**config.mk**
```make
export PLATFORM = asap7
export DESIGN_NAME = spi_scheduler_flat
export DESIGN_NICKNAME = d
export VERILOG_FILES = /design/src/rtl/spi_scheduler_pkg.sv /design/src/rtl/spi_scheduler_if.sv /design/src/rtl/spi_scheduler_rr_arbiter.sv /design/src/rtl/spi_scheduler.sv /design/src/flat_wrapper.sv
export SDC_FILE = /design/constraint.sdc
export NUM_CORES = 1
export LEC_CHECK = 0
export CORE_UTILIZATION = 65
export CORNER = BC
export CTS_CLUSTER_SIZE = 10
export DETAILED_ROUTE_END_ITERATION = 6
export DONT_BUFFER_PORTS = 1
export PLACE_DENSITY = 0.84
export SLEW_MARGIN = 5
export SYNTH_ARGS = -nofsm -noshare
export SYNTH_HDL_FRONTEND = slang
export SYNTH_SLANG_ARGS = --single-unit
```
**constraint.sdc**
```tcl
# times in ps, capacitances in fF
create_clock -name clk -period 365 [get_ports clk]
set_clock_uncertainty 10 [all_clocks]
set_input_delay 73 -clock clk [delete_from_list [all_inputs] [get_ports clk]]
set_output_delay 73 -clock clk [all_outputs]
set_load 1 [all_outputs]
```
**src/rtl/spi_scheduler_pkg.sv**
```systemverilog
`default_nettype none
// ============================================================================
// Module   : spi_scheduler_pkg
// Brief    : Shared SPI master map, bus widths and scheduler state encodings.
// Revision : 1.0 - initial release
// ============================================================================
package spi_scheduler_pkg;

  localparam int SPI_DATA_W = 8;
  localparam int SPI_ADDR_W = 4;

  localparam logic [SPI_ADDR_W-1:0] SPI_TX    = 4'h1;
  localparam logic [SPI_ADDR_W-1:0] SPI_START = 4'h2;
  localparam logic [SPI_ADDR_W-1:0] SPI_RX    = 4'h3;

  typedef logic [2:0] state_t;

  localparam state_t ST_IDLE    = 3'd0;
  localparam state_t ST_LOAD_TX = 3'd1;
  localparam state_t ST_START   = 3'd2;
  localparam state_t ST_WAIT    = 3'd3;
  localparam state_t ST_READ    = 3'd4;
  localparam state_t ST_DONE    = 3'd5;

  // Wide enough for the largest supported requester count (8).
  function automatic logic [7:0] idx_to_onehot(input int idx);
    return 8'b1 << idx;
  endfunction

endpackage
`default_nettype wire

```
**src/rtl/spi_scheduler_if.sv**
```systemverilog
`default_nettype none
// ============================================================================
// Module   : spi_scheduler_if
// Brief    : Requester handshake plus SPI master control bus of the scheduler.
// Revision : 1.0 - initial release
// ============================================================================
interface spi_scheduler_if import spi_scheduler_pkg::*; #(
  parameter int N_REQ = 4
);

  logic [N_REQ-1:0]            req;
  logic [N_REQ*SPI_DATA_W-1:0] req_tx;
  logic [N_REQ-1:0]            done;
  logic [SPI_DATA_W-1:0]       rdata;
  logic                        err;
  logic                        busy;

  logic [SPI_DATA_W-1:0]       spi_data_in;
  logic [SPI_ADDR_W-1:0]       spi_address;
  logic                        spi_we;
  logic                        spi_sel;
  logic [SPI_DATA_W-1:0]       spi_data_out;
  logic                        spi_interrupt;

  modport master (
    input  req, req_tx, spi_data_out, spi_interrupt,
    output done, rdata, err, busy, spi_data_in, spi_address, spi_we, spi_sel
  );

  modport slave (
    output req, req_tx, spi_data_out, spi_interrupt,
    input  done, rdata, err, busy, spi_data_in, spi_address, spi_we, spi_sel
  );

endinterface
`default_nettype wire

```
**src/rtl/spi_scheduler_rr_arbiter.sv**
```systemverilog
`default_nettype none
// ============================================================================
// Module   : spi_rr_arbiter
// Brief    : Combinational round-robin search starting after last_grant.
// Revision : 1.0 - initial release
// ============================================================================
module spi_rr_arbiter #(
  parameter int N_REQ = 4
) (
  input  logic [N_REQ-1:0]         req,
  input  logic [$clog2(N_REQ)-1:0] last_grant,
  output logic [$clog2(N_REQ)-1:0] grant_idx,
  output logic                     any_req
);

  localparam int IDX_W = $clog2(N_REQ);

  logic [IDX_W-1:0] cand;

  // Walk offsets from farthest to nearest so the nearest hit is written last.
  always_comb begin
    grant_idx = '0;
    any_req   = 1'b0;
    cand      = '0;
    for (int off = N_REQ; off >= 1; off--) begin
      cand = IDX_W'((int'(last_grant) + off) % N_REQ);
      if (req[cand]) begin
        grant_idx = cand;
        any_req   = 1'b1;
      end
    end
  end

endmodule
`default_nettype wire

```
**src/rtl/spi_scheduler.sv**
```systemverilog
`default_nettype none
// ============================================================================
// Module   : spi_scheduler
// Brief    : Round-robin scheduler sharing one SPI master among N_REQ clients.
// Macro    : SPI_SCHEDULER_TIMEOUT_EN adds a WAIT watchdog of TIMEOUT_CYC.
// Revision : 1.0 - initial release
// ============================================================================
module spi_scheduler import spi_scheduler_pkg::*; #(
  parameter int N_REQ       = 4,
  parameter int TIMEOUT_CYC = 4096
) (
  input  logic            clk,
  input  logic            rst,
  spi_scheduler_if.master bus
);

  localparam int IDX_W = $clog2(N_REQ);

  state_t                state_q, state_d;
  logic [IDX_W-1:0]      winner_q, winner_d;
  logic [IDX_W-1:0]      last_grant_q, last_grant_d;
  logic [SPI_DATA_W-1:0] rdata_q, rdata_d;
  logic                  err_q, err_d;
  logic [IDX_W-1:0]      grant_idx;
  logic                  any_req;
  logic                  timeout_hit;

  logic                  spi_sel, spi_we;
  logic [SPI_ADDR_W-1:0] spi_address;
  logic [SPI_DATA_W-1:0] spi_data_in;
  logic [N_REQ-1:0]      done;

  spi_rr_arbiter #(
    .N_REQ (N_REQ)
  ) u_arb (
    .req        (bus.req),
    .last_grant (last_grant_q),
    .grant_idx  (grant_idx),
    .any_req    (any_req)
  );

`ifdef SPI_SCHEDULER_TIMEOUT_EN
  localparam int CNT_W = $clog2(TIMEOUT_CYC);

  logic [CNT_W-1:0] tmo_cnt_q, tmo_cnt_d;

  always_comb begin
    tmo_cnt_d = '0;
    if (state_q == ST_WAIT && !bus.spi_interrupt) begin
      tmo_cnt_d = tmo_cnt_q + 1'b1;
    end
  end

  always_ff @(posedge clk) begin
    if (rst) tmo_cnt_q <= '0;
    else     tmo_cnt_q <= tmo_cnt_d;
  end

  assign timeout_hit = (tmo_cnt_q == CNT_W'(TIMEOUT_CYC - 1));
`else
  // Watchdog compiled out: the limit never matches.
  assign timeout_hit = (TIMEOUT_CYC < 0);
`endif

  always_ff @(posedge clk) begin
    if (rst) state_q <= ST_IDLE;
    else     state_q <= state_d;
  end

  always_ff @(posedge clk) begin
    if (rst) begin
      winner_q     <= '0;
      last_grant_q <= IDX_W'(N_REQ - 1);
      rdata_q      <= '0;
      err_q        <= 1'b0;
    end else begin
      winner_q     <= winner_d;
      last_grant_q <= last_grant_d;
      rdata_q      <= rdata_d;
      err_q        <= err_d;
    end
  end

  always_comb begin
    state_d      = state_q;
    winner_d     = winner_q;
    last_grant_d = last_grant_q;
    rdata_d      = rdata_q;
    err_d        = err_q;
    case (state_q)
      ST_IDLE: begin
        if (any_req) begin
          winner_d = grant_idx;
          state_d  = ST_LOAD_TX;
        end
      end
      ST_LOAD_TX: state_d = ST_START;
      ST_START:   state_d = ST_WAIT;
      ST_WAIT: begin
        // Interrupt wins over a same-cycle watchdog expiry.
        if (bus.spi_interrupt) begin
          state_d = ST_READ;
        end else if (timeout_hit) begin
          state_d = ST_DONE;
          err_d   = 1'b1;
          rdata_d = '0;
        end
      end
      ST_READ: begin
        rdata_d = bus.spi_data_out;
        err_d   = 1'b0;
        state_d = ST_DONE;
      end
      ST_DONE: begin
        last_grant_d = winner_q;
        state_d      = ST_IDLE;
      end
      default: state_d = ST_IDLE;
    endcase
  end

  // Outputs are forced idle while rst is high so an aborted state cannot write.
  always_comb begin
    spi_sel     = 1'b0;
    spi_we      = 1'b0;
    spi_address = '0;
    spi_data_in = '0;
    done        = '0;
    if (!rst) begin
      case (state_q)
        ST_LOAD_TX: begin
          spi_sel     = 1'b1;
          spi_we      = 1'b1;
          spi_address = SPI_TX;
          spi_data_in = bus.req_tx[int'(winner_q)*SPI_DATA_W +: SPI_DATA_W];
        end
        ST_START: begin
          spi_sel     = 1'b1;
          spi_we      = 1'b1;
          spi_address = SPI_START;
        end
        ST_READ: begin
          spi_sel     = 1'b1;
          spi_address = SPI_RX;
        end
        ST_DONE: done = N_REQ'(idx_to_onehot(int'(winner_q)));
        default: ;
      endcase
    end
  end

  assign bus.spi_sel     = spi_sel;
  assign bus.spi_we      = spi_we;
  assign bus.spi_address = spi_address;
  assign bus.spi_data_in = spi_data_in;
  assign bus.done        = done;
  assign bus.rdata       = rdata_q;
  assign bus.err         = err_q;
  assign bus.busy        = (state_q != ST_IDLE);

endmodule
`default_nettype wire

```
**src/flat_wrapper.sv**
```systemverilog
// flat-port wrapper written by rule: the top's interface ports become plain ports
module spi_scheduler_flat import spi_scheduler_pkg::*;
#(
  parameter int N_REQ       = 4,
  parameter int TIMEOUT_CYC = 4096
)
  (clk, rst, bus_req, bus_req_tx, bus_spi_data_out, bus_spi_interrupt, bus_done, bus_rdata, bus_err, bus_busy, bus_spi_data_in, bus_spi_address, bus_spi_we, bus_spi_sel);
  spi_scheduler_if #(.N_REQ(N_REQ)) bus_i ();
  input  logic clk;
  input  logic rst;
  input wire logic [$bits(bus_i.req)-1:0] bus_req;
  input wire logic [$bits(bus_i.req_tx)-1:0] bus_req_tx;
  input wire logic [$bits(bus_i.spi_data_out)-1:0] bus_spi_data_out;
  input wire logic [$bits(bus_i.spi_interrupt)-1:0] bus_spi_interrupt;
  output wire logic [$bits(bus_i.done)-1:0] bus_done;
  output wire logic [$bits(bus_i.rdata)-1:0] bus_rdata;
  output wire logic [$bits(bus_i.err)-1:0] bus_err;
  output wire logic [$bits(bus_i.busy)-1:0] bus_busy;
  output wire logic [$bits(bus_i.spi_data_in)-1:0] bus_spi_data_in;
  output wire logic [$bits(bus_i.spi_address)-1:0] bus_spi_address;
  output wire logic [$bits(bus_i.spi_we)-1:0] bus_spi_we;
  output wire logic [$bits(bus_i.spi_sel)-1:0] bus_spi_sel;
  assign bus_i.req = bus_req;
  assign bus_i.req_tx = bus_req_tx;
  assign bus_i.spi_data_out = bus_spi_data_out;
  assign bus_i.spi_interrupt = bus_spi_interrupt;
  assign bus_done = bus_i.done;
  assign bus_rdata = bus_i.rdata;
  assign bus_err = bus_i.err;
  assign bus_busy = bus_i.busy;
  assign bus_spi_data_in = bus_i.spi_data_in;
  assign bus_spi_address = bus_i.spi_address;
  assign bus_spi_we = bus_i.spi_we;
  assign bus_spi_sel = bus_i.spi_sel;
  spi_scheduler #(.N_REQ(N_REQ), .TIMEOUT_CYC(TIMEOUT_CYC)) u_core (.clk(clk), .rst(rst), .bus(bus_i));
endmodule
```
==> results of run 1 <==
where the power goes:
part | internal [µW] | switching (µW)
clock | 14.6 | 19.6
combinational | 30.2 | 20.8
sequential | 65.8 | 7.97
synth_stat cells (2+ instances only):
| library cell | number |
|---|---|
| AND2x2 | 17 |
| AND3x1 | 5 |
| AND4x1 | 2 |
| AO21x1 | 25 |
| BUFx2 | 6 |
| BUFx3 | 3 |
| BUFx6f | 7 |
| DFFHQNx1 | 15 |
| INVx1 | 21 |
| INVx2 | 2 |
| NAND2x1 | 14 |
| NOR2x1 | 4 |
| OA211x2 | 20 |
| OA21x2 | 3 |
| OR2x2 | 11 |
| OR3x1 | 4 |
| OR4x1 | 2 |
| XOR2x2 | 2 |
per-layer routing:
| layer | wire, µm | track usage [%] | up-vias |
|---|---|---|---|
| M3 | 150 | 14.4 | 110 |
| M5 | 42 | 5.14 | 0 |
| M2 | 108 | 15.0 | 666 |
| M1 | - | - | 545 |
| M6 | 0 | 0 | 0 |
| M4 | 62 | 4.55 | 46 |
| M7 | 0 | 0 | - |
flip-flops by register name, summed over array words and instances (netlist names):
register,count
u_core.bus.rdata,8
u_core.state_q,3
u_core.last_grant_q,2
u_core.winner_q,2
final cells by class:
class | instances | area [µm²]
tie cells | 3 | 0.131
inverters | 23 | 1.04
flip-flops and latches | 15 | 4.37
well taps | 38 | 1.11
multi-input cells | 116 | 11.4
clock buffers | 4 | 0.292
fillers | 154 | 9.10
worst max-delay path, cell delays in order, from the launching register on:
cell and delay, ps:
DFFHQNx1 77, INVx2 42, AO21x1 26, OR2x2 16, OA211x2 26
stage by stage:
stage / cell area, µm² / hold slack, ps
floorplan: 19.0 / 42.2
global placement: 18.0 / 44.3
detailed placement: 18.0 / 45.8
CTS: 18.3 / 24.4
global route: 18.3 / 23.1
finish: 18.3 / 24.2
cell usage in the layout, fill, tap and decap left out:
cell,synthesis,routed
OR2x2,11,11
OA31x2,1,1
TIELOx1,1,3
XOR2x2,2,2
OA21x2,3,3
INVx1,21,21
AND3x1,5,5
NAND2x2,1,1
OR3x2,1,1
AND4x1,2,2
OR3x1,4,4
BUFx2,6,4
AO21x1,25,25
OR4x1,2,2
NAND2x1,14,14
OAI21x1,1,1
AOI221x1,1,1
AOI21x1,1,1
AND2x2,17,17
NOR2x1,4,4
AO32x1,1,1
DFFHQNx1,15,15
INVx2,2,2
OA211x2,20,20
worst max path at each step:
stage | cells after the start | end | start | slack (ps)
floorplan | 4 | bus_spi_data_in[0] | rst | 121
global placement | 4 | bus_spi_data_in[4] | u_core.winner_q[0] | 105
detailed placement | 4 | bus_spi_data_in[7] | u_core.winner_q[0] | 98
CTS | 4 | bus_spi_data_in[7] | u_core.winner_q[0] | 62
global route | 4 | bus_spi_data_in[7] | u_core.winner_q[0] | 53
finish | 4 | bus_spi_data_in[7] | u_core.winner_q[0] | 60
kinds of logic after synthesis:
family | count (synthesis)
compound gates | 53
xor+xnor | 2
buf+inv | 41
flops | 15
other cells | 1
simple gates | 61
==> out/qor.csv, run 1 <==
stage;metric;value;unit
clocking;cts_buffers;3;
run;cap_viol_max_count;0;
synth;synth-compound-area-share;29.6;%
synth;netlist_instances;173;
worst_setup_path;worstReg2RegStart;u_core.winner_q[0];
min_path;min_path_cells;1;
synth;synth_seq_cells;15;
worst_setup_path;cp-start-kind;register;
clocking;cts_tree;done;
final_layout;layoutNonFillerInstCount;199;
synth;synth_comb_area_leader;compound AO/OA/AOI/OAI gates;
die;core;27.4;µm²
timing;max_clock_freq;3.28;GHz
clocking;clkTransAtPathRegs;19;ps
synth;synth_cell_types;28;
place;dp_cells;195;
global_route;track_usage;7.84;%
clocking;cts_buffer_depth;2;
clocking;root_buffer;BUFx2;
final_layout;final_util;66.8;%
clocking;cts_hold_buffers;0;
global_route;grt_pass1_vias;1366;
worst_setup_path;crit_type;register to output port;
synth;synth-main-ff-cell;DFFHQNx1;
place;dp_hpwl;295;µm
die;rows;19;
timing;fin_ws;60.4;ps
synth;synth_area;18.9;µm²
worst_setup_path;rr_worst_depth;3;
worst_setup_path;critical_path.endpoint_type;output port;
die;die_h;7.40;µm
die;initial_core_util;69.1;%
place;place_congestion;0.503;
clocking;cts_max_level;1;
clocking;ctsResizeCount;0;
timing;finalCriticalPeriod;305;ps
pwr;finalPower;159;µW
die;die_w;7.40;µm
route;vias;1367;
final_layout;syn_to_final_growth;-3.23;%
status;outcome;finished, final reports clean;
route;wl;364;µm
synth;synth-simple-area-share;28.9;%
clocking;clkLatencyLatePin;31;ps
final_layout;antenna_cells;0;
pwr;powerDensity;8680;nW/µm²
clocking;postCtsSetupRepairBufs;0;
timing;grt_setup_unrepaired;no;
final_layout;fin_nets;209;
worst_setup_path;path_max_fanout;20;
route;viasPerCell;6.87;
synth;synth_top_area_share;23.1;%
synth;synth_fa_ha_area_share;0;%
worst_setup_path;cp.required;282;ps
min_path;hp-start;rst;
place;post-place-ws;97.8;ps
timing;slew_headroom;71.5;%
synth;synth.avg_cell_area;0.109;µm²
synth;yosys.area_share.xor_xnor;1.69;%
pwr;ir_drop;0.00494;V
synth;synth_seq_area_share;23.1;%
synth;synth.area.top_cells;DFFHQNx1 (23%), OA211x2 (12%), AO21x1 (12%);
clocking;numClockSinks;15;
global_route;grt_max_degree;21;
timing;fin_crit_sh;83.5;%
worst_setup_path;reg2reg_to;u_core.winner_q[0];
synth;synthArstFlopShare;0;%
timing;setup_violations;0;
synth;yosysWarnings;1;
route;drt-pass1-iter-count;3;
route;ant_nets;0;
timing;hold_viol;0;
min_path;holdCritPathClass;input pin to register;
final_layout;drive_gt1_share;38.5;%
global_route;grt_pass1_wl;547;µm
route;avgRoutedWirePerCell;1.83;µm
die;die_area;54.7;µm²
worst_setup_path;arrival;222;ps
route;drc;0;
place;io_buffers;0;
die;io_pins;75;
timing;tns;0;ps
route;drt-initial-drc-count;40;
min_path;hold_end;u_core.state_q[2];
pwr;p_leak;0.0118;µW
synth;yosysTopAreaCell;DFFHQNx1;
worst_setup_path;rrSetupSlack;186;ps
timing;tightest_slew;91.2;ps
global_route;overflow;0;
timing;slew_viol_final;0;
Power figures use the tool's default switching activity.
==> inputs of run 2 (changes only) <==
CORE_UTILIZATION = 62   (was 65)
PLACE_DENSITY = 0.8   (was 0.84)
clock period = 310 ps   (was 365 ps; I/O delays follow)
==> run 2 against run 1 <==
Cell count is 1.5% higher. Hold slack lost 11 ps. Die area grew 3.5%. Via count up 1.7%.
==> out/qor.csv, run 2 (synthesis results as in run 1) <==
stage;metric;value;unit;change
clocking;root_buffer;BUFx2;;
timing;fin_crit_sh;84.3;%;
final_layout;drive_gt1_share;38.9;%;+0.38 points
global_route;grt_max_degree;21;;unchanged
timing;setup_violations;0;;unchanged
place;io_buffers;0;;unchanged
final_layout;layout_common_cells;AO21x1 (25), INVx1 (21), OA211x2 (20);;
global_route;grt_pass1_wl;582;µm;+6.4%
clocking;numClockSinks;15;;unchanged
clocking;clkTransAtPathRegs;21;ps;about the same
final_layout;fin_nets;210;;+0.48%
clocking;cts_buffers;3;;unchanged
pwr;swShare;28.1;%;-2.3 points
route;vias;1390;;+1.7%
final_layout;antenna_cells;0;;unchanged
worst_setup_path;critical_path.endpoint_type;output port;;
clocking;cts_hold_buffers;0;;unchanged
clocking;postCtsSetupRepairBufs;0;;unchanged
place;dp_hpwl;305;µm;+3.3%
die;rows;20;;+1
worst_setup_path;path_max_fanout;13;;-35%
route;avgRoutedWirePerCell;1.82;µm;-0.67%
worst_setup_path;worstReg2RegStart;u_core.state_q[1];;
run;cap_viol_max_count;0;;unchanged
pwr;internal_power;148;µW;+34%
timing;max_clock_freq;3.83;GHz;
clocking;clkLatencyLatePin;32;ps;about the same
status;outcome;finished, final reports clean;;
route;drt-initial-drc-count;47;;+18%
pwr;power_frac_comb;30.6;%;-1.5 points
pwr;power_switching;57.9;µW;+20%
route;viasPerCell;6.88;;+0.17%
pwr;powerDensity;11100;nW/µm²;+28%
die;die_area;56.6;µm²;+3.5%
worst_setup_path;cp-start-kind;register;;
route;drt-pass1-iter-count;2;;-1
die;die_h;7.53;µm;+1.7%
worst_setup_path;arrival;189;ps;-32 ps
pwr;seqPwrFrac;41.2;%;-5.2 points
timing;tightest_slew;69.9;ps;-21.3 ps
pwr;power_frac_clock;28.2;%;+6.7 points
timing;slew_viol_final;0;;unchanged
die;io_pins;75;;unchanged
global_route;grt_busiest_layer;M3;;
route;drc;0;;unchanged
pwr;p_leak;0.0121;µW;+2.4%
place;place_congestion;0.463;;-7.8%
global_route;gr-usage-m3;15.4;%;+0.94 points
final_layout;final_common_cell;AO21x1;;
global_route;track_usage;7.68;%;-0.17 points
timing;finalCriticalPeriod;261;ps;
die;initial_core_util;64.3;%;-4.8 points
timing;slew_headroom;78.1;%;+6.7 points
min_path;holdCritPathClass;input pin to register;;
pwr;ir_drop;0.00711;V;+44%
global_route;grt_pass1_vias;1386;;+1.5%
final_layout;design_area;18.6;µm²;+1.7%
timing;grt_setup_unrepaired;no;;
global_route;grt_use_m4;3.24;%;-1.3 points
clocking;ctsResizeCount;0;;unchanged
route;wl;367;µm;+0.82%
min_path;hp-start;rst;;
final_layout;syn_to_final_growth;-1.61;%;
clocking;cts_max_level;1;;unchanged
worst_setup_path;startpoint;u_core.winner_q[0];;
timing;hold_viol;0;;unchanged
clocking;cts_tree;done;;
timing;tns;0;ps;unchanged
global_route;overflow;0;;unchanged
route;ant_nets;0;;unchanged
die;die_w;7.53;µm;+1.7%
global_route;gr-usage-m2;14.1;%;-0.83 points
worst_setup_path;crit_type;register to output port;;
place;placed_area;18.2;µm²;+0.81%
final_layout;largest_reg_flops;8;;unchanged
die;core;29.5;µm²;+7.4%
worst_setup_path;cp.required;238;ps;-44 ps
clocking;cts_buffer_depth;2;;unchanged
==> run 2: changes by cell type in the layout (fill, tap and decap cells not counted), sizes merged <==
cell / delta
BUF: +1
==> run 2: through the flow <==
step	utilization, %	hold WS, ps	worst slack (ps)	power, µW	std cells
2_1_floorplan	-	42.2	87.5	158	175
3_3_place_gp	61.7	44.9	83.2	149	198
3_5_place_dp	61.7	46.4	81.1	151	198
4_1_cts	63.3	13.2	49.6	206	202
5_1_grt	63.3	12.4	44.3	212	202
6_report	63.3	13.3	48.8	206	202
==> run 2: worst max-delay path, cell delays in order (launching register included) <==
cell and delay, ps:
DFFHQNx1 53, BUFx3 28, AND2x2 19, AO21x1 15
OR2x2 16, OA211x2 26
==> run 2: final timing paths <==
| check | cells after the start | slack, ps | to |
|---|---|---|---|
| worst max-delay path | 5 | 49 | bus_spi_data_in[2] |
| worst min-delay path | 1 | 13 | u_core.state_q[2] |
| worst max register to register | 4 | 136 | u_core.bus.rdata[6] |
| worst min register to register | 2 | 47 | u_core.bus.rdata[0] |
==> run 2: final cells by class <==
type                            instances  area, µm²
Clock buffer                            4      0.452
Tap cell                               40       1.17
Fill cell                             177       10.8
Tie cell                                3      0.131
Multi-Input combinational cell        116       11.4
Timing Repair Buffer                    1     0.0875
Inverter                               23       1.04
Sequential cell                        15       4.37
==> run 2: layer usage <==
layer,vias up,wire (µm)
M7,-,0
M6,0,0
M5,0,45
M4,48,39
M3,104,166
M2,691,115
M1,547,-
==> run 2: power by group through the flow <==
stage / clock network [µW] / registers (µW) / logic [µW]
2_1_floorplan: 0 / 81.9 / 76.6
3_3_place_gp: 0 / 87.7 / 61.8
3_5_place_dp: 0 / 87.9 / 62.9
4_1_cts: 58.3 / 85.0 / 63.1
5_1_grt: 60.9 / 85.3 / 65.7
6_report: 58.2 / 85.0 / 63.0
==> inputs of run 3 (changes only) <==
CORE_UTILIZATION = 56   (was 62)
PLACE_DENSITY = 0.77   (was 0.8)
clock period = 230 ps   (was 310 ps; I/O delays follow)
==> run 3 against run 2 <==
The flow now finishes with violations (negative setup slack). Combinational power grew 62%. Flip-flop and latch count unchanged. Highest routed layer unchanged. First-iteration DRC count is 11% higher. Critical path depth is the same. Cell area grew 6.4%.
==> out/qor.csv, run 3 (synthesis results as in run 1) <==
stage;metric;value;unit;change
clocking;cts_max_level;1;;unchanged
pwr;powerDensity;14800;nW/µm²;+33%
worst_setup_path;path_max_fanout;6;;-7
clocking;root_buffer;BUFx2;;
worst_setup_path;cp_num_buf_inv;1;;unchanged
final_layout;syn_to_final_growth;4.70;%;
final_layout;seq_area;4.40;µm²;+0.67%
route;drc;0;;unchanged
worst_setup_path;cp_num_cells;5;;unchanged
route;drt-pass1-iter-count;4;;+2
pwr;power_switching;82.1;µW;+42%
final_layout;final_common_cell;AO21x1;;
final_layout;layout_common_cells;AO21x1 (25), INVx1 (21), OA211x2 (20);;
die;io_pins;75;;unchanged
clocking;numClockSinks;15;;unchanged
final_layout;drive_gt1_share;43.9;%;+5.0 points
worst_setup_path;cp_slowest_cell;DFFHQNx2;;
worst_setup_path;critical_path.endpoint_type;output port;;
pwr;power_frac_comb;34.8;%;+4.2 points
route;drt-initial-drc-count;52;;+11%
pwr;p_leak;0.0136;µW;+12%
die;initial_core_util;57.8;%;-6.5 points
die;core;32.8;µm²;+11%
timing;grt_setup_unrepaired;yes;;
worst_setup_path;crit_family;flip-flops;;
route;viasPerCell;6.60;;-4.1%
pwr;swShare;28.1;%;about the same
global_route;grt_pass1_wl;599;µm;+2.9%
final_layout;largest_reg_flops;8;;unchanged
final_layout;nFillCells;201;;+14%
pwr;internal_power;211;µW;+42%
route;vias;1419;;+2.1%
pwr;seqPwrFrac;38.0;%;-3.2 points
timing;slew_headroom;82.8;%;+4.6 points
min_path;min_path_cells;1;;unchanged
timing;hold_viol;0;;unchanged
pwr;ir_drop;0.00981;V;+38%
status;outcome;finished, violations left;;
place;dp_hpwl;298;µm;-2.2%
route;avgRoutedWirePerCell;1.73;µm;-4.8%
timing;fin_ws;-3.64;ps;-52.4 ps
status;violations;negative setup slack;;
timing;fin_crit_sh;102;%;
route;ant_nets;0;;unchanged
die;die_area;61.1;µm²;+7.8%
min_path;holdCritPathClass;input pin to register;;
final_layout;multi_input_area;11.5;µm²;+0.77%
final_layout;fin_nets;221;;+5.2%
timing;tightest_slew;55.2;ps;-14.8 ps
die;die_h;7.82;µm;+3.8%
global_route;track_usage;7.61;%;-0.067 points
clocking;cts_buffers;3;;unchanged
worst_setup_path;cp.required;174;ps;-64 ps
die;die_w;7.82;µm;+3.8%
global_route;overflow;0;;unchanged
place;placed_area;18.6;µm²;+2.6%
timing;setup_violations;8;;+8
worst_setup_path;cp-start-kind;register;;
place;post-place-ws;20.6;ps;-60.5 ps
timing;finalCriticalPeriod;234;ps;
clocking;cts_tree;done;;
worst_setup_path;rr_worst_depth;5;;+1
place;io_buffers;0;;unchanged
run;cap_viol_max_count;0;;unchanged
worst_setup_path;arrival;178;ps;-12 ps
clocking;cts_buffer_depth;2;;unchanged
global_route;grt_max_degree;21;;unchanged
timing;slew_viol_final;0;;unchanged
worst_setup_path;slowest_delay;55;ps;+2 ps
timing;max_clock_freq;4.28;GHz;
pwr;power_frac_clock;27.3;%;-0.9 points
global_route;grt_pass1_vias;1414;;+2.0%
worst_setup_path;crit_type;register to output port;;
clocking;clkTransAtPathRegs;20;ps;about the same
pwr;finalPower;293;µW;+42%
final_layout;design_area;19.8;µm²;+6.4%
worst_setup_path;path_cells;BUFx6f -> AND2x2 -> AO21x1 -> OR2x2 -> OA211x2;;
clocking;clkLatencyLatePin;32;ps;about the same
die;rows;21;;+5.0%
place;place_congestion;0.516;;+11%
route;wl;372;µm;+1.4%
final_layout;antenna_cells;0;;unchanged
-- run 3: changes by cell type in the layout (fill, tap and decap cells not counted), sizes merged --
cell and change:
BUF +11
-- run 3: what timing repair did --
action,4_1_cts,5_1_grt
setup buffers,5,0
cloned,1,0
setup endpoints to repair,8,12
hold endpoints to repair,1,0
hold buffers,1,0
resized for setup,4,2
-- run 3: metal layers --
metal | up-vias | track usage, % | wire length [µm]
M1 | 569 | - | -
M2 | 706 | 15.2 | 125
M3 | 99 | 15.5 | 175
M4 | 45 | 3.40 | 42
M5 | 0 | 3.24 | 28
M6 | 0 | 0 | 0
M7 | - | 0 | 0
-- run 3: per-stage QoR --
step / TNS (ps) / hold WS [ps] / util, % / instances
2_1_floorplan: 0 / 42.2 / - / 175
3_3_place_gp: 0 / 33.5 / 56.9 / 204
3_5_place_dp: 0 / 33.7 / 56.9 / 204
4_1_cts: -34.2 / 2.81 / 60.4 / 215
5_1_grt: -64.1 / 1.74 / 60.5 / 215
6_report: -23.1 / 3.77 / 60.5 / 215
-- run 3: worst reg2reg max path, stage by stage (launching register included) --
cell and delay [ps]:
DFFHQNx1 47, BUFx3 24, NAND2x2 8, OR2x4 34, NAND2x1 15, OA211x2 20
-- run 3: path summary, 6_finish.rpt --
| path | from | endpoint | slack [ps] |
|---|---|---|---|
| hold reg to reg | u_core.last_grant_q[0] | u_core.last_grant_q[0] | 45 |
| setup reg to reg | u_core.state_q[1] | u_core.bus.rdata[3] | 65 |
| setup / recovery | u_core.winner_q[0] | bus_spi_data_in[7] | -4 |
| hold / removal | rst | u_core.last_grant_q[1] | 4 |
-- run 3: cell type report --
| class | count | area share, % |
|---|---|---|
| clock buffer | 4 | 2.28 |
| inverter | 23 | 5.29 |
| sequential | 15 | 22.2 |
| tie | 3 | 0.662 |
| timing repair buffer | 12 | 5.51 |
| tap | 42 | 6.18 |
| multi-input combinational | 116 | 57.9 |
-- run 3: power by group through the flow --
stage	logic, µW	clock network [µW]	registers, µW
finish	102	79.8	111
global placement	90.7	0	114
global route	107	83.0	111
detailed placement	92.5	0	115
floorplan	103	0	110
CTS	102	80.6	111
